===== config.mk =====
export PLATFORM = asap7
export DESIGN_NAME = ctrl_sequencer
export DESIGN_NICKNAME = d
export VERILOG_FILES = /design/src/rtl/ctrl_sequencer_pkg.sv /design/src/rtl/ctrl_decode.sv /design/src/rtl/ctrl_sequencer.sv
export SDC_FILE = /design/constraint.sdc
export NUM_CORES = 1
export LEC_CHECK = 0
export BUFFER_PORTS_ARGS = -buffer_cell BUFx2_ASAP7_75t_R
export CORE_MARGIN = 2
export CORE_UTILIZATION = 47
export CORNER = TC
export DETAILED_ROUTE_END_ITERATION = 7
export GPL_TIMING_DRIVEN = 0
export PLACE_DENSITY = 0.73
export SYNTH_ARGS = -nofsm -noshare
export SYNTH_HDL_FRONTEND = slang
export SYNTH_HIERARCHICAL = 1
export SYNTH_MINIMUM_KEEP_SIZE = 0
export SYNTH_SLANG_ARGS = --single-unit

===== constraint.sdc =====
# times in ps, capacitances in fF
create_clock -name Clk -period 350 [get_ports Clk]
set_input_delay 35 -clock Clk [delete_from_list [all_inputs] [get_ports Clk]]
set_output_delay 35 -clock Clk [all_outputs]
set_load 1 [all_outputs]

===== src/rtl/ctrl_sequencer_pkg.sv =====
// ctrl_sequencer_pkg
//   Shared definitions for the multi-cycle control sequencer:
//   ALUOp encodings, FSM state type, opcode and funct field values.
package ctrl_sequencer_pkg;

  // ALU operation codes (4 bits wide; the sequencer casts to ALUW)
  localparam logic [3:0] kADD   = 4'd0;
  localparam logic [3:0] kSUB   = 4'd1;
  localparam logic [3:0] kNOT   = 4'd2;
  localparam logic [3:0] kBXOR  = 4'd3;
  localparam logic [3:0] kPASS  = 4'd4;
  localparam logic [3:0] kMOV   = 4'd5;
  localparam logic [3:0] kAND   = 4'd6;
  localparam logic [3:0] kSHIFT = 4'd7;
  localparam logic [3:0] kRXOR  = 4'd8;

  typedef enum logic [1:0] {
    S_IDLE   = 2'd0,
    S_DECODE = 2'd1,
    S_EXEC   = 2'd2,
    S_MEM    = 2'd3
  } state_t;

  // Opcode values, compared against a zero-extended opcode so that
  // opcodes >= 8 (wider OPW) fall through to the illegal default.
  localparam int OP_MISC  = 0;
  localparam int OP_EQ    = 1;
  localparam int OP_ARITH = 2;
  localparam int OP_JAL   = 3;
  localparam int OP_MOV   = 4;
  localparam int OP_AND   = 5;
  localparam int OP_SH    = 6;
  localparam int OP_RXOR  = 7;

  // funct values for opcode 000
  localparam logic [1:0] F_LOAD  = 2'b00;
  localparam logic [1:0] F_STORE = 2'b01;
  localparam logic [1:0] F_NOT   = 2'b10;
  localparam logic [1:0] F_BXOR  = 2'b11;

endpackage


===== src/rtl/ctrl_decode.sv =====
// ctrl_decode
//   Purely combinational instruction decoder.
//   ir          : instruction word (opcode = ir[IW-1 -: OPW], funct = ir[1:0])
//   branch, jump, alusrc, reg_size, func_ex, aluop : static datapath controls
//   is_mem, is_load, writes_reg, illegal           : instruction class bits
module ctrl_decode
  import ctrl_sequencer_pkg::*;
#(
  parameter int IW   = 9,
  parameter int OPW  = 3,
  parameter int ALUW = 4
) (
  input  logic [IW-1:0]   ir,
  output logic            branch,
  output logic            jump,
  output logic            alusrc,
  output logic            reg_size,
  output logic            func_ex,
  output logic [ALUW-1:0] aluop,
  output logic            is_mem,
  output logic            is_load,
  output logic            writes_reg,
  output logic            illegal
);

  logic [OPW-1:0] op;
  logic [31:0]    op_ext;
  logic [1:0]     funct;
  // Register/operand fields are consumed by the datapath, not here.
  logic           unused_fields;

  assign op            = ir[IW-1 -: OPW];
  assign op_ext        = 32'(op);
  assign funct         = ir[1:0];
  assign unused_fields = ^ir[IW-OPW-1:2];

  always_comb begin
    branch     = 1'b0;
    jump       = 1'b0;
    alusrc     = 1'b1;
    reg_size   = 1'b1;
    func_ex    = 1'b0;
    aluop      = ALUW'(kPASS);
    is_mem     = 1'b0;
    is_load    = 1'b0;
    writes_reg = 1'b1;
    illegal    = 1'b0;
    case (op_ext)
      OP_MISC: begin
        case (funct)
          F_LOAD: begin
            aluop   = ALUW'(kADD);
            alusrc  = 1'b0;
            func_ex = 1'b1;
            is_mem  = 1'b1;
            is_load = 1'b1;
          end
          F_STORE: begin
            aluop      = ALUW'(kADD);
            alusrc     = 1'b0;
            func_ex    = 1'b1;
            is_mem     = 1'b1;
            writes_reg = 1'b0;
          end
          F_NOT: aluop = ALUW'(kNOT);
          default: begin
            aluop    = ALUW'(kBXOR);
            reg_size = 1'b0;
          end
        endcase
      end
      OP_EQ: begin
        aluop      = ALUW'(kSUB);
        branch     = 1'b1;
        writes_reg = 1'b0;
      end
      OP_ARITH: begin
        // funct[1] selects SUB over ADD, funct[0] selects the immediate form
        reg_size = 1'b0;
        aluop    = funct[1] ? ALUW'(kSUB) : ALUW'(kADD);
        alusrc   = ~funct[0];
      end
      OP_JAL: jump = 1'b1;
      OP_MOV: aluop = ALUW'(kMOV);
      OP_AND: aluop = ALUW'(kAND);
      OP_SH: begin
        aluop  = ALUW'(kSHIFT);
        alusrc = 1'b0;
      end
      OP_RXOR: aluop = ALUW'(kRXOR);
      default: begin
        // Unknown opcode executes as a NOP that flags itself
        illegal    = 1'b1;
        writes_reg = 1'b0;
      end
    endcase
  end

endmodule


===== src/rtl/ctrl_sequencer.sv =====
// ctrl_sequencer
//   Multi-cycle control sequencer: accepts one instruction per handshake,
//   decodes it, then runs a one-cycle EXEC or a MEM_LAT-cycle MEM phase.
//   Clk, Reset (async, active-high)
//   instr/instr_valid/instr_ready : fetch handshake
//   zero                          : ALU zero flag, used in EXEC
//   Branch, Jump, ALUSrc, ALUOp, Reg_Size, Func_Ex : static controls
//   MemRead, MemWrite, RegWrite, pc_en, branch_taken, illegal : strobes
//   dbg_state                     : current FSM state
//   MEM_LAT must be 1..15 and 2**CNTW must exceed MEM_LAT.
//
// Handshake: an instruction transfers on a rising Clk edge where
// instr_valid and instr_ready are both 1. instr_ready is 1 only in IDLE;
// instr_valid while not ready is ignored and instr is not sampled.
module ctrl_sequencer
  import ctrl_sequencer_pkg::*;
#(
  parameter int IW      = 9,
  parameter int OPW     = 3,
  parameter int ALUW    = 4,
  parameter int MEM_LAT = 2,
  parameter int CNTW    = 4
) (
  input  logic            Clk,
  input  logic            Reset,
  input  logic [IW-1:0]   instr,
  input  logic            instr_valid,
  output logic            instr_ready,
  input  logic            zero,
  output logic            Branch,
  output logic            MemRead,
  output logic            MemWrite,
  output logic            Reg_Size,
  output logic            Func_Ex,
  output logic            Jump,
  output logic            ALUSrc,
  output logic            RegWrite,
  output logic [ALUW-1:0] ALUOp,
  output logic            pc_en,
  output logic            branch_taken,
  output logic            illegal,
  output state_t          dbg_state
);

  state_t          state_q, state_d;
  logic [IW-1:0]   ir_q;
  logic [CNTW-1:0] cnt_q;
  logic            branch_q, jump_q, alusrc_q, reg_size_q, func_ex_q;
  logic [ALUW-1:0] aluop_q;

  logic            accept;
  logic [IW-1:0]   dec_word;
  logic            dec_branch, dec_jump, dec_alusrc, dec_reg_size, dec_func_ex;
  logic [ALUW-1:0] dec_aluop;
  logic            dec_is_mem, dec_is_load, dec_writes_reg, dec_illegal;

  assign accept = (state_q == S_IDLE) && instr_valid;

  // In IDLE the decoder looks at the incoming word so the static controls
  // can be loaded together with IR and are already valid during DECODE.
  // After that it decodes IR, which holds steady until the next accept.
  assign dec_word = (state_q == S_IDLE) ? instr : ir_q;

  ctrl_decode #(
    .IW   (IW),
    .OPW  (OPW),
    .ALUW (ALUW)
  ) u_decode (
    .ir         (dec_word),
    .branch     (dec_branch),
    .jump       (dec_jump),
    .alusrc     (dec_alusrc),
    .reg_size   (dec_reg_size),
    .func_ex    (dec_func_ex),
    .aluop      (dec_aluop),
    .is_mem     (dec_is_mem),
    .is_load    (dec_is_load),
    .writes_reg (dec_writes_reg),
    .illegal    (dec_illegal)
  );

  always_ff @(posedge Clk or posedge Reset) begin
    if (Reset) begin
      state_q    <= S_IDLE;
      ir_q       <= '0;
      cnt_q      <= '0;
      branch_q   <= 1'b0;
      jump_q     <= 1'b0;
      alusrc_q   <= 1'b1;
      reg_size_q <= 1'b1;
      func_ex_q  <= 1'b0;
      aluop_q    <= ALUW'(kPASS);
    end else begin
      state_q <= state_d;
      if (accept) begin
        ir_q       <= instr;
        branch_q   <= dec_branch;
        jump_q     <= dec_jump;
        alusrc_q   <= dec_alusrc;
        reg_size_q <= dec_reg_size;
        func_ex_q  <= dec_func_ex;
        aluop_q    <= dec_aluop;
      end
      if (state_q == S_DECODE && dec_is_mem)
        cnt_q <= CNTW'(MEM_LAT - 1);
      else if (state_q == S_MEM && cnt_q != '0)
        cnt_q <= cnt_q - 1'b1;
    end
  end

  // Strobes are decoded from registered state only, so Reset clears them
  // immediately and an interrupted instruction leaves nothing behind.
  always_comb begin
    state_d      = state_q;
    instr_ready  = 1'b0;
    RegWrite     = 1'b0;
    MemRead      = 1'b0;
    MemWrite     = 1'b0;
    pc_en        = 1'b0;
    branch_taken = 1'b0;
    illegal      = 1'b0;
    case (state_q)
      S_IDLE: begin
        instr_ready = 1'b1;
        if (instr_valid) state_d = S_DECODE;
      end
      S_DECODE: state_d = dec_is_mem ? S_MEM : S_EXEC;
      S_EXEC: begin
        pc_en        = 1'b1;
        RegWrite     = dec_writes_reg;
        branch_taken = branch_q & zero;
        illegal      = dec_illegal;
        state_d      = S_IDLE;
      end
      S_MEM: begin
        MemRead  = dec_is_load;
        // Counter starts at MEM_LAT-1, so that value marks the first MEM cycle
        MemWrite = ~dec_is_load && (cnt_q == CNTW'(MEM_LAT - 1));
        if (cnt_q == '0) begin
          pc_en    = 1'b1;
          RegWrite = dec_writes_reg;
          state_d  = S_IDLE;
        end
      end
      default: state_d = S_IDLE;
    endcase
  end

  assign Branch    = branch_q;
  assign Jump      = jump_q;
  assign ALUSrc    = alusrc_q;
  assign Reg_Size  = reg_size_q;
  assign Func_Ex   = func_ex_q;
  assign ALUOp     = aluop_q;
  assign dbg_state = state_q;

endmodule


==> run_results.csv, run 1 <==
group,metric,value,unit
route,m4_length,30,µm
setup_path,crit_fanout,5,
floorplanning,die_width,10.4,µm
clock_tree,max-clock-path-buffers,2,
layout,regArea,7.58,µm²
clock_tree,cts.sink_count,20,
synthesis,synthesis.yosys.warnings,33,
setup_path,cp-end-kind,"primary output",
floorplanning,die_span_y,10.4,µm
global_routing,first_global_vias,1252,
global_routing,grt_overflow,0,
hold_path,depth_of_the_worst_hold_timing_path,2,
clock_tree,clock_pin_slew_on_the_worst_setup_and_hold_paths,33,ps
setup_path,r2r_slack,24,ps
setup_path,path_class,"flip-flop to primary output",
hold_path,min_from,"instr[8]",
clock_tree,tritoncts.num_buffers,3,
route,routed_wl,372,µm
timing,tightest_slew,178,ps
route,post_drt_via_cell_ratio,5.73,
power,power_frac_seq,29.7,%
power,power-per-cell-area,21300,nW/µm²
outcome,outcome,"complete, but fails checks",
placed_design,dpl_worst_slack,-16.4,ps
timing,max-slew-margin-rel,44.3,%
timing,final_max_slew_viol_count,0,
layout,fillerInstances,218,
route,drc_errors,0,
layout,layout.core_utilization,60.3,%
global_routing,globalRouteTotalUtil,4.23,%
power,sw_frac_of_total,40.3,%
synthesis,synthesis.area,19.5,µm²
setup_path,critical_path.reg2reg.startpoint,"dbg_state[0]$_DFFE_PP0P_",
route,via_count,1369,
timing,fin_crit,357,ps
layout,final_cell_area,23.9,µm²
clock_tree,clock_latency,45,ps
layout,multiInputGateArea,9.20,µm²
synthesis,post_synth.cell_area_avg,0.137,µm²
setup_path,arrival,322,ps
setup_path,worst-endpoint-required,315,ps
power,cellLeakagePower,16.9,nW
floorplanning,ios,31,
clock_tree,h-tree-depth,1,
floorplanning,core_region_area,39.6,µm²
timing,finalHoldViolCount,0,
timing,whs,7.42,ps
layout,finalNetCount,208,
synthesis,synth_cells,142,
setup_path,cp-start-kind,"flip-flop",
power,p_comb_share,64.8,%
route,routedWlPerCell,1.56,µm
route,wire_length_on_m2,166,µm
outcome,violations,"negative setup slack",
layout,synthToLayoutAreaGrowth,22.7,%
clock_tree,clk_root_buffer_cell,"BUFx2",
timing,min_period_over_period,102,%
layout,drive_above_1_share,46.1,%
route,m3WireLength,168,µm
placed_design,postPlaceCellArea,23.4,µm²
placed_design,numPortBuffers,25,
placed_design,gpl.final_weighted_congestion,0.495,
timing,maximum_clock_frequency,2.80,GHz
route,detail_route.iter0.violations,8,
floorplanning,die-area,109,µm²
layout,antenna_cells_inserted,0,
hold_path,worstHoldPathType,"input port to flip-flop",
timing,setup_total_negative_slack,-6.87,ps
timing,finalClockSkew,4.47,ps
clock_tree,cts_tree,"built",
setup_path,rr_endpoint,"dbg_state[0]$_DFFE_PP0P_",
run,max-cap-violations,0,
power,power.internal,0.303,mW
power,power.switching,0.205,mW
placed_design,dp_hpwl,285,µm
floorplanning,initial_core_utilization,49.2,%
route,antenna_violating_nets_post_route,0,
timing,timing.final.setup_violations,1,
timing,rsz0062_at_grt,"true",
power,ir_worst_vdd,5620,µV
global_routing,grt_start_max_net_pins,21,
global_routing,grt_first_pass_wirelength,612,µm
route,drt_pass1_iterations,2,
hold_path,min_delay_worst_endpoint,"ir_q[8]$_DFFE_PP0P_",
timing,final_worst_slack,-6.87,ps
floorplanning,site_row_count,23,
power,power.clock.fraction,5.5,%
setup_path,r2r_cells,10,
[what timing repair did]
| item | in CTS | in global routing |
|---|---|---|
| hold buffers | 0 | 0 |
| pin swaps | 4 | 1 |
| setup endpoints to repair | 5 | 3 |
| setup buffers | 8 | 0 |
| resized for setup | 3 | 2 |
[layout make-up]
class	count	share of cell area (%)
multi-input combinational	87	38.5
inverter	22	4.34
clock buffer	3	0.916
buffer	7	4.15
tie	21	3.85
timing repair buffer	33	10.8
tap	46	5.62
sequential	20	31.8
[stage by stage]
stage | std cells | total power, mW
after floorplan | 161 | 0.423
after global placement | 232 | 0.473
after detailed placement | 232 | 0.477
after CTS | 240 | 0.517
after global routing | 239 | 0.530
final | 239 | 0.508
[power groups by stage]
stage	Sequential (mW)	Combinational, mW	Clock [mW]
detailed placement	0.152	0.325	0
CTS	0.149	0.339	0.0288
global placement	0.151	0.321	0
global route	0.154	0.346	0.0303
floorplan	0.149	0.275	0
finish	0.151	0.329	0.0282
[worst max-delay path by stage]
stage	start	endpoint	slack, ps	cells past startpoint
2_1_floorplan	dbg_state[1]$_DFFE_PP0P_	dbg_state[0]$_DFFE_PP0P_	1	11
3_3_place_gp	dbg_state[1]$_DFFE_PP0P_	dbg_state[0]$_DFFE_PP0P_	-15	11
3_5_place_dp	dbg_state[1]$_DFFE_PP0P_	dbg_state[0]$_DFFE_PP0P_	-16	11
4_1_cts	dbg_state[1]$_DFFE_PP0P_	MemWrite	-12	10
5_1_grt	dbg_state[0]$_DFFE_PP0P_	MemWrite	-18	10
6_report	dbg_state[0]$_DFFE_PP0P_	MemWrite	-7	10
[layer usage]
layer | vias up | part of all wire [%] | GRT usage (%)
M3 | 73 | 45 | 7.57
M1 | 535 | - | -
M7 | - | 0 | 0
M2 | 750 | 45 | 10.5
M6 | 0 | 0 | 0
M4 | 11 | 8.1 | 1.43
M5 | 0 | 2.2 | 1.09
[state kept, by name, indices dropped and copies added, names as in the netlist]
signal	count
ir_q	5
dbg_state	2
ALUSrc	1
Func_Ex	1
cnt_q	4
Branch	1
Jump	1
Reg_Size	1
ALUOp	4
[worst max-delay path, cell delays in order (launching register included)]
cell and delay, ps:
DFFASRHQNx1 65, BUFx6f 23, NAND2x2 18, BUFx3 25, NAND2x1 8, OA21x2 19
OR4x2 46, NOR2x1 16, INVx1 12, AND5x2 25, BUFx3 18
[placed cells by master, fill, tap and decap left out]
cell and instances:
AOI21x1 2, OR5x1 2, INVx1 19, INVx4 1
AO21x1 5, TIELOx1 1, OR3x1 2, OA211x2 1
AOI211x1 1, BUFx6f 4, TIEHIx1 20, AO31x2 1
AND5x2 1, XNOR2x2 1, BUFx2 28, OA21x2 24
BUFx3 9, AND2x2 8, NAND2x2 1, INVx2 2
OAI21x1 2, OR3x2 1, AND3x1 3, BUFx12f 1
DFFASRHQNx1 20, NOR2x2 2, NAND2x1 23, BUFx4f 1
NAND3x2 1, AO221x2 1, OR4x2 1, NOR2x1 2
AND4x1 2
No activity file was read; power rests on OpenSTA's default activity.
==> run 2: changes to the inputs <==
--- a/config.mk
+++ b/config.mk
@@ -12,6 +12,7 @@
 export DETAILED_ROUTE_END_ITERATION = 7
 export GPL_TIMING_DRIVEN = 0
 export PLACE_DENSITY = 0.73
+export SKIP_CTS_REPAIR_TIMING = 1
 export SYNTH_ARGS = -nofsm -noshare
 export SYNTH_HDL_FRONTEND = slang
 export SYNTH_HIERARCHICAL = 1
==> run 2 against run 1 <==
Net effect: the flow still finishes with violations (negative setup slack); clock power barely moved; register-to-register slack got worse by 11 ps; first-iteration DRC count up 38%; worst setup slack got worse by 12 ps; hold slack gained 0.091 ps; sequential share of layout area down 0.52 points; count of clock-buffer cells in the layout unchanged; highest routed layer unchanged.
==> run_results.csv, run 2 (synthesis results as in run 1) <==
group,metric,value,unit
outcome,outcome,"complete, but fails checks",
outcome,violations,"negative setup slack",
clock_tree,cts.sink_count,20,
placed_design,dp.cells,232,
hold_path,worstHoldPathType,"input port to flip-flop",
timing,timing.final.setup_violations,2,
run,max-cap-violations,0,
setup_path,critPathCapture,"MemWrite",
route,post_drt_via_cell_ratio,5.76,
global_routing,first_global_vias,1227,
timing,tightest_slew,176,ps
power,total_power,0.521,mW
setup_path,crit_fanout,5,
layout,regMostFlops,"ir_q",
setup_path,r2r_slack,13,ps
timing,finalClockSkew,4.20,ps
route,routedWlPerCell,1.53,µm
layout,antenna_cells_inserted,0,
clock_tree,h-tree-depth,1,
setup_path,worstPathCellList,"BUFx12, NAND2x2, BUFx3, NAND2x1, OA21x2, OR4x2, NOR2x1, INVx1, AND5x2, BUFx3",
clock_tree,max-clock-path-buffers,2,
clock_tree,clk_root_buffer_cell,"BUFx2",
route,via_count,1393,
setup_path,worst-endpoint-required,315,ps
timing,setup_total_negative_slack,-20.5,ps
placed_design,gpl.final_weighted_congestion,0.495,
setup_path,worst_path_max_delay_cell,"DFFASRHQNx1",
layout,cell_count_final_fillers_out,242,
global_routing,grt_start_max_net_pins,21,
timing,maximum_clock_frequency,2.71,GHz
power,cellLeakagePower,17.5,nW
setup_path,critical-path-top-cell-by-count,"BUFx3",
layout,drive_above_1_share,46.9,%
timing,finalHoldViolCount,0,
floorplanning,die_span_y,10.4,µm
floorplanning,core_region_area,39.6,µm²
setup_path,critPathLaunch,"dbg_state[1]$_DFFE_PP0P_",
clock_tree,clock_latency,46,ps
layout,fillerInstances,208,
setup_path,arrival,334,ps
setup_path,rr_endpoint,"dbg_state[0]$_DFFE_PP0P_",
route,detail_route.iter0.violations,11,
timing,final_max_slew_viol_count,0,
clock_tree,tritoncts.num_buffers,3,
setup_path,cp-start-kind,"flip-flop",
placed_design,dp_hpwl,285,µm
setup_path,critPathTopFamily,"simple AND/OR/NAND/NOR gates",
layout,synthToLayoutAreaGrowth,24.7,%
setup_path,path_buf_inv,4,
global_routing,grt_first_pass_wirelength,589,µm
clock_tree,clock_pin_slew_on_the_worst_setup_and_hold_paths,33,ps
setup_path,critical_path.reg2reg.startpoint,"dbg_state[1]$_DFFE_PP0P_",
floorplanning,die_width,10.4,µm
route,drc_errors,0,
timing,max-slew-margin-rel,44.9,%
global_routing,grt_overflow,0,
route,routed_wl,371,µm
timing,min_period_over_period,105,%
layout,finalNetCount,211,
layout,final_common_cell,"BUFx2",
floorplanning,die-area,109,µm²
power,ir_worst_vdd,5480,µV
layout,largest_reg_flops,5,
floorplanning,ios,31,
timing,fin_crit,369,ps
route,drt_pass1_iterations,2,
floorplanning,site_row_count,23,
clock_tree,cts_tree,"built",
floorplanning,initial_core_utilization,49.2,%
setup_path,critical_path.max_stage_delay,65,ps
hold_path,depth_of_the_worst_hold_timing_path,2,
placed_design,numPortBuffers,25,
setup_path,r2r_cells,10,
global_routing,globalRouteTotalUtil,4.07,%
setup_path,cp-end-kind,"primary output",
timing,final_worst_slack,-18.9,ps
timing,rsz0062_at_grt,"true",
timing,whs,7.51,ps
power,power-per-cell-area,21500,nW/µm²
layout,most-common-layout-cells,"27 x BUFx2, 24 x OA21x2, 23 x NAND2x1",
setup_path,path_class,"flip-flop to primary output",
route,antenna_violating_nets_post_route,0,
setup_path,timing.critical_path.depth,10,
[run 2: cell types whose count changed in the layout (fill, tap and decap cells not counted), sizes merged]
cell / change
BUF: +3
[run 2: area by class of cell]
type,instances,area [µm²],area share [%]
repair buffers,35,2.74,11.3
plain buffers,8,1.22,5.05
flip-flops and latches,20,7.58,31.3
tie cells,21,0.919,3.79
multi-input cells,87,9.20,37.9
clock buffers,3,0.219,0.901
inverters,22,1.04,4.27
well taps,46,1.34,5.53
[run 2: how the worst min path moves through the flow]
stage | startpoint | to | slack [ps]
final | instr[6] | ir_q[6]$_DFFE_PP0P_ | 8
after global routing | instr[6] | ir_q[6]$_DFFE_PP0P_ | 4
after CTS | instr[6] | ir_q[6]$_DFFE_PP0P_ | 7
after detailed placement | instr[6] | ir_q[6]$_DFFE_PP0P_ | 64
after global placement | instr[7] | ir_q[7]$_DFFE_PP0P_ | 64
after floorplan | instr[6] | ir_q[6]$_DFFE_PP0P_ | 46
[run 2: power breakdown]
part | internal (mW) | switching (mW) | total, mW | leakage (nW)
logic | 0.188 | 0.155 | 0.343 | 13.7
registers | 0.118 | 0.0319 | 0.150 | 3.65
clock network | 0.00899 | 0.0195 | 0.0285 | 0.205
total | 0.315 | 0.206 | 0.521 | 17.5
[run 2: stage by stage]
| step | setup slack, ps | util, % | area, µm² |
|---|---|---|---|
| 2_1_floorplan | 1.23 | - | 20.3 |
| 6_report | -18.9 | 61.3 | 24.3 |
| 4_1_cts | -56.9 | 59.8 | 23.7 |
| 3_3_place_gp | -14.8 | 59.2 | 23.4 |
| 3_5_place_dp | -16.4 | 59.2 | 23.4 |
| 5_1_grt | -28.1 | 61.3 | 24.3 |
[run 2: routing by layer]
metal,routed length (µm),global-route usage [%]
M5,7,0.981
M2,166,10.1
M7,0,0
M3,168,7.32
M4,28,1.43
M6,0,0
